## src/rtl/ppi_pkg.sv

```systemverilog
// ppi_pkg: shared encodings for the 8255A-style port-group controllers.
//   mode_e    : MODE_BASIC (mode 0 basic I/O), MODE_STROBED (mode 1 strobed I/O)
//   dir_e     : DIR_OUT (port drives pins), DIR_IN (port reads pins)
//   hs_select : picks the handshake status pin (IBF / OBF_n / 0) for a config
package ppi_pkg;

    typedef enum logic {
        MODE_BASIC   = 1'b0,
        MODE_STROBED = 1'b1
    } mode_e;

    typedef enum logic {
        DIR_OUT = 1'b0,
        DIR_IN  = 1'b1
    } dir_e;

    // Synchroniser depth below two offers no metastability protection.
    localparam int MIN_SYNC_STAGES = 2;

    // Handshake status pin: IBF in strobed input, OBF_n in strobed output,
    // held low in basic I/O.
    function automatic logic hs_select(input mode_e mode, input dir_e dir,
                                       input logic ibf, input logic obf_n);
        if (mode == MODE_BASIC) begin
            return 1'b0;
        end
        return (dir == DIR_IN) ? ibf : obf_n;
    endfunction

endpackage

```

## src/rtl/sync_edge.sv

```systemverilog
// sync_edge: multi-flop synchroniser for one asynchronous input plus
// registered one-cycle fall/rise pulses.
//   clk, rst_n : clock, synchronous active-low reset
//   din        : asynchronous input
//   level      : synchronised level, aligned with the fall/rise pulses
//   fall, rise : one-cycle pulses on a synchronised high->low / low->high edge
// An edge on din sampled at clock edge n produces a pulse that is visible
// to downstream logic at edge n + STAGES + 1.
module sync_edge #(
    parameter int   STAGES  = 2,
    parameter logic RST_VAL = 1'b1
) (
    input  logic clk,
    input  logic rst_n,
    input  logic din,
    output logic level,
    output logic fall,
    output logic rise
);

    logic [STAGES-1:0] chain;
    logic              prev;

    always_ff @(posedge clk) begin
        if (!rst_n) begin
            chain <= {STAGES{RST_VAL}};
            prev  <= RST_VAL;
            fall  <= 1'b0;
            rise  <= 1'b0;
        end else begin
            chain <= {chain[STAGES-2:0], din};
            prev  <= chain[STAGES-1];
            fall  <= prev & ~chain[STAGES-1];
            rise  <= ~prev & chain[STAGES-1];
        end
    end

    // prev lags the chain output by one cycle, the same as the pulses.
    assign level = prev;

endmodule

```

## src/rtl/strobed_port_ctrl.sv

```systemverilog
// strobed_port_ctrl: one 8255A-style port group in basic I/O (mode 0) or
// strobed handshake I/O (mode 1 input or output).
//   clk, rst_n      : clock, synchronous active-low reset
//   CfgWr/Mode/PortIn : control-word load (Mode 1 = strobed, PortIn 1 = input)
//   InteWr/InteVal  : INTE bit set/reset
//   Rd_n, Wr_n      : asynchronous chip-selected bus strobes
//   BusIn/BusOut    : CPU write data / read data
//   PinIn/PinOut/PinOe : port pins in, output latch, output enable
//   HsIn_n          : STB_n (strobed input) or ACK_n (strobed output)
//   HsOut           : IBF (strobed input) or OBF_n (strobed output), 0 in mode 0
//   Intr            : interrupt request, 0 in mode 0
//
// Strobe semantics: every asynchronous strobe (Rd_n, Wr_n, HsIn_n) is
// synchronised and reduced to one-cycle fall/rise pulses; state reacts only
// to those pulses, so a strobe must stay low and high for at least
// SYNC_STAGES + 1 cycles to be seen. PinIn runs through the same depth plus
// one register so data captured on an STB_n fall is the data present when
// STB_n fell. CfgWr overrides every event in the same cycle.
module strobed_port_ctrl
    import ppi_pkg::*;
#(
    parameter int WIDTH       = 8,
    parameter int SYNC_STAGES = 2
) (
    input  logic             clk,
    input  logic             rst_n,
    input  logic             CfgWr,
    input  logic             Mode,
    input  logic             PortIn,
    input  logic             InteWr,
    input  logic             InteVal,
    input  logic             Rd_n,
    input  logic             Wr_n,
    input  logic [WIDTH-1:0] BusIn,
    output logic [WIDTH-1:0] BusOut,
    input  logic [WIDTH-1:0] PinIn,
    output logic [WIDTH-1:0] PinOut,
    output logic             PinOe,
    input  logic             HsIn_n,
    output logic             HsOut,
    output logic             Intr
);

    // ---------------- synchronisers ----------------
    logic rd_level, rd_fall, rd_rise;
    logic wr_level, wr_fall, wr_rise;
    logic hs_level, hs_fall, hs_rise;
    logic unused_levels;

    sync_edge #(.STAGES(SYNC_STAGES), .RST_VAL(1'b1)) u_rd (
        .clk(clk), .rst_n(rst_n), .din(Rd_n),
        .level(rd_level), .fall(rd_fall), .rise(rd_rise)
    );
    sync_edge #(.STAGES(SYNC_STAGES), .RST_VAL(1'b1)) u_wr (
        .clk(clk), .rst_n(rst_n), .din(Wr_n),
        .level(wr_level), .fall(wr_fall), .rise(wr_rise)
    );
    sync_edge #(.STAGES(SYNC_STAGES), .RST_VAL(1'b1)) u_hs (
        .clk(clk), .rst_n(rst_n), .din(HsIn_n),
        .level(hs_level), .fall(hs_fall), .rise(hs_rise)
    );

    // Bus strobes are only used as edges.
    assign unused_levels = rd_level ^ wr_level;

    logic [WIDTH-1:0] pin_sync [SYNC_STAGES];
    logic [WIDTH-1:0] pin_d;   // aligned with the registered strobe pulses

    always_ff @(posedge clk) begin
        if (!rst_n) begin
            for (int i = 0; i < SYNC_STAGES; i++) begin
                pin_sync[i] <= '0;
            end
            pin_d <= '0;
        end else begin
            pin_sync[0] <= PinIn;
            for (int i = 1; i < SYNC_STAGES; i++) begin
                pin_sync[i] <= pin_sync[i-1];
            end
            pin_d <= pin_sync[SYNC_STAGES-1];
        end
    end

    // ---------------- port state ----------------
    mode_e            cfg_mode, cfg_mode_nx;
    dir_e             cfg_dir, cfg_dir_nx;
    logic [WIDTH-1:0] in_latch, in_latch_nx;
    logic [WIDTH-1:0] out_latch, out_latch_nx;
    logic [WIDTH-1:0] bus_hold, bus_hold_nx;   // BusIn captured on Wr_n fall
    logic             ibf, ibf_nx;
    logic             obf_n, obf_n_nx;
    logic             intr, intr_nx;
    logic             inte, inte_nx;
    logic             wrote, wrote_nx;         // a write happened since CfgWr
    logic [WIDTH-1:0] bus_out, bus_out_nx;
    logic             hs_out, hs_out_nx;
    logic             pin_oe, pin_oe_nx;

    always_comb begin
        cfg_mode_nx  = cfg_mode;
        cfg_dir_nx   = cfg_dir;
        in_latch_nx  = in_latch;
        out_latch_nx = out_latch;
        bus_hold_nx  = bus_hold;
        ibf_nx       = ibf;
        obf_n_nx     = obf_n;
        intr_nx      = intr;
        inte_nx      = inte;
        wrote_nx     = wrote;

        if (CfgWr) begin
            cfg_mode_nx  = mode_e'(Mode);
            cfg_dir_nx   = dir_e'(PortIn);
            in_latch_nx  = '0;
            out_latch_nx = '0;
            ibf_nx       = 1'b0;
            obf_n_nx     = 1'b1;
            intr_nx      = 1'b0;
            inte_nx      = 1'b0;
            wrote_nx     = 1'b0;
        end else begin
            if (wr_fall) begin
                bus_hold_nx = BusIn;
            end

            if (cfg_mode == MODE_BASIC) begin
                if (cfg_dir == DIR_OUT && wr_rise) begin
                    out_latch_nx = bus_hold;
                end
            end else if (cfg_dir == DIR_IN) begin
                // A new strobe on the same edge as the read completing keeps
                // the buffer full with the fresh data.
                if (hs_fall) begin
                    in_latch_nx = pin_d;
                    ibf_nx      = 1'b1;
                end else if (rd_rise) begin
                    ibf_nx = 1'b0;
                end
                if (hs_rise && ibf && inte) begin
                    intr_nx = 1'b1;
                end
                if (rd_fall) begin
                    intr_nx = 1'b0;
                end
            end else begin
                if (wr_fall) begin
                    intr_nx = 1'b0;
                end
                if (hs_fall) begin
                    obf_n_nx = 1'b1;
                end
                // Write after the ACK fall so a coincident write wins.
                if (wr_rise) begin
                    out_latch_nx = bus_hold;
                    obf_n_nx     = 1'b0;
                    wrote_nx     = 1'b1;
                end
                if (hs_rise && obf_n && inte) begin
                    intr_nx = 1'b1;
                end
            end

            if (InteWr) begin
                inte_nx = InteVal;
                if (!InteVal) begin
                    intr_nx = 1'b0;
                end else if (cfg_mode == MODE_STROBED) begin
                    if (cfg_dir == DIR_IN && ibf && hs_level) begin
                        intr_nx = 1'b1;
                    end
                    if (cfg_dir == DIR_OUT && obf_n && hs_level && wrote) begin
                        intr_nx = 1'b1;
                    end
                end
            end
        end

        // Output registers follow the next state so they change on the
        // same edge as the state itself.
        if (cfg_mode_nx == MODE_BASIC && cfg_dir_nx == DIR_IN) begin
            bus_out_nx = pin_d;
        end else if (cfg_dir_nx == DIR_IN) begin
            bus_out_nx = in_latch_nx;
        end else begin
            bus_out_nx = out_latch_nx;
        end
        hs_out_nx = hs_select(cfg_mode_nx, cfg_dir_nx, ibf_nx, obf_n_nx);
        pin_oe_nx = (cfg_dir_nx == DIR_OUT);
    end

    always_ff @(posedge clk) begin
        if (!rst_n) begin
            cfg_mode  <= MODE_BASIC;
            cfg_dir   <= DIR_IN;
            in_latch  <= '0;
            out_latch <= '0;
            bus_hold  <= '0;
            ibf       <= 1'b0;
            obf_n     <= 1'b1;
            intr      <= 1'b0;
            inte      <= 1'b0;
            wrote     <= 1'b0;
            bus_out   <= '0;
            hs_out    <= 1'b0;
            pin_oe    <= 1'b0;
        end else begin
            cfg_mode  <= cfg_mode_nx;
            cfg_dir   <= cfg_dir_nx;
            in_latch  <= in_latch_nx;
            out_latch <= out_latch_nx;
            bus_hold  <= bus_hold_nx;
            ibf       <= ibf_nx;
            obf_n     <= obf_n_nx;
            intr      <= intr_nx;
            inte      <= inte_nx;
            wrote     <= wrote_nx;
            bus_out   <= bus_out_nx;
            hs_out    <= hs_out_nx;
            pin_oe    <= pin_oe_nx;
        end
    end

    assign BusOut = bus_out;
    assign PinOut = out_latch;
    assign PinOe  = pin_oe;
    assign HsOut  = hs_out;
    assign Intr   = intr;

endmodule

```

## config.mk

```make
export PLATFORM = asap7
export DESIGN_NAME = strobed_port_ctrl
export DESIGN_NICKNAME = d
export VERILOG_FILES = /design/src/rtl/ppi_pkg.sv /design/src/rtl/sync_edge.sv /design/src/rtl/strobed_port_ctrl.sv
export SDC_FILE = /design/constraint.sdc
export NUM_CORES = 1
export LEC_CHECK = 0
export ABC_CLOCK_PERIOD_IN_PS = 367
export BUFFER_PORTS_ARGS = -buffer_cell BUFx2_ASAP7_75t_R
export CORE_MARGIN = 1
export CORE_UTILIZATION = 41
export CORNER = WC
export CTS_BUF_LIST = BUFx2_ASAP7_75t_R
export CTS_CLUSTER_SIZE = 25
export DETAILED_ROUTE_END_ITERATION = 16
export GPL_ROUTABILITY_DRIVEN = 0
export GPL_TIMING_DRIVEN = 0
export PLACE_DENSITY_LB_ADDON = 0.2
export SKIP_CTS_REPAIR_TIMING = 1
export SYNTH_ARGS = -nofsm -noshare
export SYNTH_HDL_FRONTEND = slang
export SYNTH_SLANG_ARGS = --single-unit
```

## constraint.sdc

```tcl
# times in ps, capacitances in fF
create_clock -name clk -period 367 [get_ports clk]
set_clock_uncertainty 20 [all_clocks]
set_input_delay 18.35 -clock clk [delete_from_list [all_inputs] [get_ports clk]]
set_output_delay 18.35 -clock clk [all_outputs]
set_load 2 [all_outputs]
```

==> metrics.md, run 1 <==
| Metric | Value |
|---|---|
| Status | finished, violations left |
| Violated checks | negative setup slack |
| CP Launch Type | flip-flop |
| Hold path depth | 4 |
| Buf/Inv on CP | 4 |
| Largest net degree at the start of global routing | 14 |
| Syn Nets | approximately 350 |
| Final instance area | 56.0 sq um |
| Fmax | around 2500 MHz |
| Core area | roughly 100 sq um |
| Final Cycle Share | 108% |
| Area growth syn-to-layout | 28.5% |
| Max-slew headroom | about two thirds |
| Yosys warning count | 1 |
| Final wirelength | about 710 um |
| Critical Path Slowest Stage Cell | DFFHQNx1 |
| Min-delay worst type | in2reg |
| Final critical-path required period | about 400 ps |
| Max Slew Vio Count | 0 |
| TritonRoute pass-1 iters | 2 |
| Final Setup Violations | 13 |
| Commonest cells post-synth | 80 x DFFHQNx1, 68 x INVx1, 35 x AND2x2 |
| # fillers | 538 |
| Detail Route Antenna Nets | 0 |
| Netlist cell types | 22 |
| Hpwl dp | 492 um |
| Leak | approximately 760 nW |
| Die X | 12.3 um |
| Largest stage delay, worst path | about 90 ps |
| Number of global-route vias before repair | ~2400 |
| Vias | between 2000 and 3000 |
| GRT overflow | 0 |
| Post-placement cell area | 49.0 sq um |
| Initial core utilization | roughly 43% |
| MaxCap Viol Count | 0 |
| CP max FO | 8 |
| Final net count | around 480 |
| IO Port Bufs | 44 |
| Clock buffer depth | 2 |
| Top cell type's share of synthesized area | 53.5% |
| Synth Cell Area | roughly 44 sq um |
| CTS tree | done |
| WL M4 | roughly 42 um |
| Crit Path Category | reg2reg |
| DRT iter0 DRCs | 52 |
| Worst-Skew Late Latency | roughly 98 ps |
| Clock transition at path regs | slightly below 60 ps |
| H-tree lvl count | 3 |
| # diodes | 0 |
| Area contributors post-synth | DFFHQNx1 54%, OA211x2 7.2%, AND2x2 7.0%, INVx1 6.8%, NAND2x1 5.4% |
| Row count | 37 |
| Post-DR vias/cell | 5.36 |
| Async SR Flop Fraction | 0% |
| Hold WS | roughly 7.5 ps |
| Worst EP required | roughly 420 ps |
| Cts bufs inserted | 9 |
| Die footprint | approximately 150 sq um |
| DRC viols | 0 |
| Crit path DAT | 452 ps |
| Final WS setup | -30.0 ps |
| CP delay by family, top | buffers and inverters |
| Layout cell share with drive strength beyond 1 | about 55% |
| Cell count along the critical path | 8 |
| Crit. End Element | flip-flop |
| Routed M2 length | roughly 300 um |
| First-pass GRT wire length | 1070 um |
| Worst-Margin Slew | 102 ps |
| Cells after Synth | ~320 |
| Worst Reg2Reg Path Length in Cells | 8 |
| Synth area leader | DFFHQNx1 |
| RSZ-0062 raised after global routing | true |
| Top FF cell, synth | DFFHQNx1 |
| Top-count cell post-synth | DFFHQNx1 |
| Maximum vdd drop | 1.85 mV |
| Final Hold Fails | 0 |
| Total track usage | 5.60% |
| Synth Area per Inst | between 0.1 and 0.15 sq um |
| Die H | between 10 and 15 um |
| Register area share after synthesis | between 50% and 60% |
| Cell Chain, Critical Path | BUFx6f -> OR3x1 -> BUFx6f -> BUFx12f -> BUFx12f -> NAND2x2 -> OA211x2 -> AO222x2 |
| Pwr/cell area | a little over 6000 nW/um^2 |
| DR WL M3 | roughly 330 um |
| Root buf cell | BUFx2 |
| Wire length per cell | 1.34 um |
| # clock sinks | 80 |
| Synthesis-stage register bit count | 80 |
| # IOs | between 40 and 50 |
[registers in the layout, indices dropped and copies added, names as in the netlist, 2 cells and up]
signal      cells
in_latch        8
bus_hold        8
u_hs.chain      2
BusOut          8
pin_d           8
pin_sync       16
u_rd.chain      2
u_wr.chain      2
PinOut          8
[worst paths after layout]
| check | startpoint | endpoint | slack [ps] |
|---|---|---|---|
| min reg2reg | u_wr.chain[0] | u_wr.chain[1] | 43 |
| max reg2reg | cfg_mode | BusOut[0] | -30 |
| max | cfg_mode | BusOut[0] | -30 |
| min | CfgWr | HsOut | 8 |
[where the power goes]
| part | internal, W | switching, W | leakage, nW |
|---|---|---|---|
| clock network | 0.0000268 | 0.0000687 | 15.8 |
| logic | 0.0000210 | 0.0000151 | 531 |
| registers | 0.000207 | 0.00000201 | 217 |
| total | 0.000255 | 0.0000858 | 763 |
[kinds of logic (layout without fill, tap and decap cells)]
logic type / after synthesis / in the layout / synth area share [%]
buf+inv: 101 / 238 / 14.5
simple gates: 79 / 79 / 15.9
flops: 80 / 80 / 53.5
compound gates: 59 / 59 / 16.1
[cell type report]
type	instances	area [sq um]	area share (%)
Sequential cell	80	23.3	41.7
Multi-Input combinational cell	138	14.0	25.0
Timing Repair Buffer	132	10.3	18.3
Inverter	68	2.97	5.31
Buffer	23	2.16	3.85
Tap cell	74	2.16	3.85
Clock buffer	10	0.729	1.30
Clock inverter	5	0.408	0.729
[cells in the final DEF, fill, tap and decap left out, types with 2 or more instances in the layout]
cell type	count
AND2x2	35
AND3x1	4
AO21x1	11
AO222x2	8
AOI21x1	4
BUFx12f	4
BUFx2	152
BUFx3	5
BUFx6f	4
DFFHQNx1	80
INVx1	68
INVx3	2
INVx4	3
NAND2x1	26
NOR2x1	5
OA211x2	27
OA21x2	5
OR2x2	3
OR3x1	4
[per-stage QoR]
step | cells | setup TNS, ps | power (W) | setup slack, ps | util (%)
after floorplan | 319 | -173 | 0.000236 | -24.2 | -
after global placement | 437 | -266 | 0.000243 | -33.5 | 47.8
after detailed placement | 437 | -267 | 0.000243 | -33.3 | 47.8
after CTS | 452 | -352 | 0.000333 | -42.7 | 48.9
after global routing | 530 | -347 | 0.000352 | -37.7 | 54.6
final | 530 | -241 | 0.000341 | -30.0 | 54.6
[metal layers]
metal	share of wire, %	vias up	global-route usage, %
M1	-	1248	-
M2	43	1457	12.7
M3	47	102	9.94
M4	5.9	33	2.21
M5	4.2	0	2.91
M6	0	0	0
M7	0	-	0
[tightest hold or removal path, stage by stage]
cell	delay, ps
BUFx2	23
BUFx2	35
AO21x1	30
OA211x2	47
No activity file was read; power rests on OpenSTA's default activity.
==> inputs of run 2 (changes only) <==
--- a/config.mk
+++ b/config.mk
@@ -5,7 +5,8 @@
 export SDC_FILE = /design/constraint.sdc
 export NUM_CORES = 1
 export LEC_CHECK = 0
-export ABC_CLOCK_PERIOD_IN_PS = 367
+export ABC_AREA = 1
+export ABC_CLOCK_PERIOD_IN_PS = 420
 export BUFFER_PORTS_ARGS = -buffer_cell BUFx2_ASAP7_75t_R
 export CORE_MARGIN = 1
 export CORE_UTILIZATION = 41
==> constraint.sdc (replaced) <==
# times in ps, capacitances in fF
create_clock -name clk -period 420 [get_ports clk]
set_clock_uncertainty 20 [all_clocks]
set_input_delay 21 -clock clk [delete_from_list [all_inputs] [get_ports clk]]
set_output_delay 21 -clock clk [all_outputs]
set_load 2 [all_outputs]
==> run 2 against run 1 <==
  * The flow now finishes without violations
  * Hold slack gained 7.2 ps
  * Total power down 9.7%
  * Synthesized cell count rose by 5.0%
  * Wire length is 7.9% higher
  * Critical path depth down 1
  * Maximum frequency is 2.6% higher
  * Worst setup slack improved by 63 ps
  * Core utilization down 1.4 points
  * First-iteration DRC count grew 62%
  * Sequential power shrank 12%
  * Flip-flop and latch count stayed put
  * Sequential share of layout area decreased by 3.1 points
  * Largest cell class unchanged
==> metrics.md, run 2 <==
| Metric | Value |
|---|---|
| Final Hold Fails | 0 |
| # IOs | 45 |
| Max-slew headroom | between 60% and 70% |
| First-pass GRT wire length | roughly 1200 um |
| TritonRoute pass-1 iters | 4 |
| Worst Reg2Reg Path Length in Cells | 7 |
| Root buf cell | BUFx2 |
| Async SR Flop Fraction | 0% |
| Post-DR vias/cell | roughly 5.3 |
| Most frequent cells in the layout | 144 x BUFx2, 80 x DFFHQNx1, 45 x NOR2x1 |
| Sequential Area | 23.3 sq um |
| Worst-Margin Slew | roughly 98 ps |
| Final net count | 492 |
| Die X | between 10 and 15 um |
| Non-filler instance count after layout | between 500 and 600 |
| Critical path origin | cfg_dir |
| Pwr/cell area | 5090 nW/um^2 |
| Detail Route Antenna Nets | 0 |
| CP max FO | 10 |
| Hpwl dp | about 540 um |
| Worst-Skew Late Latency | approximately 100 ps |
| Status | completed |
| Clock buffer depth | 2 |
| Synth Cell Area | between 40 and 50 sq um |
| Worst EP required | roughly 480 ps |
| Die H | between 10 and 15 um |
| Cells after Synth | roughly 340 |
| MaxCap Viol Count | 0 |
| IO Port Bufs | between 40 and 50 |
| Syn Nets | approximately 360 |
| Final Cycle Share | 92.1% |
| Routed M2 length | ~330 um |
| Synth area leader | DFFHQNx1 |
| Yosys warning count | 1 |
| DRT iter0 DRCs | 84 |
| Area of the multi-input gates | roughly 21 sq um |
| Dpl cells | 456 |
| Crit Path Category | reg2reg |
| Clock transition at path regs | about 64 ps |
| # fillers | roughly 580 |
| Layout Utilization | 53.2% |
| # clock sinks | 80 |
| Largest net degree at the start of global routing | 15 |
| Top-count cell post-synth | DFFHQNx1 |
| Biggest register | pin_sync |
| Register area share after synthesis | between 40% and 50% |
| Synth Area per Inst | 0.144 sq um |
| CTS tree | done |
| Tot Pwr | 0.000308 W |
| Wire length per cell | 1.39 um |
| WL M4 | ~54 um |
| Hold WS | 14.8 ps |
| CP endpoint | BusOut[5] |
| DRC viols | 0 |
| Final Setup Violations | 0 |
| Vias | 2891 |
| R2R Setup Slk | 33 ps |
| RSZ-0062 raised after global routing | false |
| Number of global-route vias before repair | between 2000 and 2500 |
| Top cell type's share of synthesized area | 48.4% |
| GRT overflow | 0 |
| Maximum vdd drop | between 1.5 and 2 mV |
| Die footprint | ~170 sq um |
| Synthesis-stage register bit count | 80 |
| Cts bufs inserted | 9 |
| Commonest cells post-synth | 80 x DFFHQNx1, 45 x NOR2x1, 35 x NAND2x1 |
| Top FF cell, synth | DFFHQNx1 |
| DR WL M3 | ~350 um |
| Netlist cell types | 26 |
| Most common cell after layout, fill and taps aside | BUFx2 |
| Initial core utilization | between 40% and 50% |
| Final wirelength | 764 um |
| Row count | 39 |
| Crit. End Element | flip-flop |
| # diodes | 0 |
| Crit path DAT | around 450 ps |
| RR Startpoint | cfg_dir |
| CP Launch Type | flip-flop |
| H-tree lvl count | 3 |
| Final critical-path required period | roughly 390 ps |
| Max Slew Vio Count | 0 |
| Reg2reg end | BusOut[5] |
| Core area | 114 sq um |
| Largest register FFs | 16 |
| Min-delay worst type | in2reg |
| Layout cell share with drive strength beyond 1 | between 40% and 50% |
| Area growth syn-to-layout | 25.4% |
| Total track usage | 5.65% |
| Total negative slack | 0 ps |
| Area contributors post-synth | DFFHQNx1 48%, NOR2x1 8.2%, NAND2x1 6.3%, NOR3x1 5.7%, AOI21x1 5.1% |
| Leak | 727 nW |
| Fmax | about 2600 MHz |
[run 2: changes by cell type in the layout (fill, tap and decap cells not counted), sizes merged, moves of 17 or more]
| cell | before | now |
|---|---|---|
| NOR2 | 5 | 47 |
| OA211 | 27 | 8 |
| INV | 73 | 45 |
| AOI21 | 4 | 21 |
| AND2 | 35 | 18 |
| NOR3 | 0 | 18 |
[run 2: worst min path at each step]
stage / end / startpoint / cells past startpoint / slack [ps]
2_1_floorplan: pin_sync[0][0] / PinIn[0] / 1 / 11
3_3_place_gp: pin_sync[0][6] / PinIn[6] / 2 / 36
3_5_place_dp: pin_sync[0][0] / PinIn[0] / 2 / 36
4_1_cts: pin_sync[0][0] / PinIn[0] / 2 / -86
5_1_grt: cfg_dir / PortIn / 5 / 5
6_report: cfg_dir / PortIn / 5 / 15
[run 2: power breakdown]
part | leakage [nW] | internal (W) | switching, W | total [W]
Sequential | 217 | 0.000181 | 0.00000237 | 0.000183
Combinational | 493 | 0.0000179 | 0.0000188 | 0.0000371
Clock | 17.7 | 0.0000238 | 0.0000642 | 0.0000880
[run 2: cells by family (layout without fill, tap and decap cells)]
logic type,Yosys count,after routing,share of synthesized area (%)
and+or+nand+nor,150,150,32.3
buffers and inverters,60,196,8.52
AOI/OAI and AO/OA,45,45,10.8
DFF,80,80,48.4
[run 2: stage by stage]
stage | setup WS (ps) | cell area (sq um)
4_1_cts | 34.2 | 54.9
2_1_floorplan | 69.0 | 48.2
3_5_place_dp | 48.9 | 53.7
3_3_place_gp | 50.1 | 53.7
6_report | 33.3 | 60.5
5_1_grt | 23.0 | 60.5
[run 2: final cells by class]
| class | count | share of cell area, % |
|---|---|---|
| timing repair buffer | 120 | 14.5 |
| sequential | 80 | 38.6 |
| buffer | 22 | 3.83 |
| clock inverter | 7 | 0.964 |
| tap | 78 | 3.76 |
| clock buffer | 9 | 1.08 |
| multi-input combinational | 195 | 34.4 |
| inverter | 38 | 2.96 |
[run 2: metal layers]
layer,vias to the layer above,share of wire (%),track usage [%]
M1,1299,-,-
M2,1476,43,13.1
M3,85,46,9.73
M4,31,7.1,2.78
M5,0,3.7,2.50
M6,0,0,0
M7,-,0,0
[run 2: critical path, stage by stage (launching register included)]
cell and delay [ps]:
DFFHQNx1 103, BUFx12f 41, NOR2x2 20, AOI21x1 32, BUFx12f 44, NOR2x2 49, NAND3x1 25, NAND2x1 24
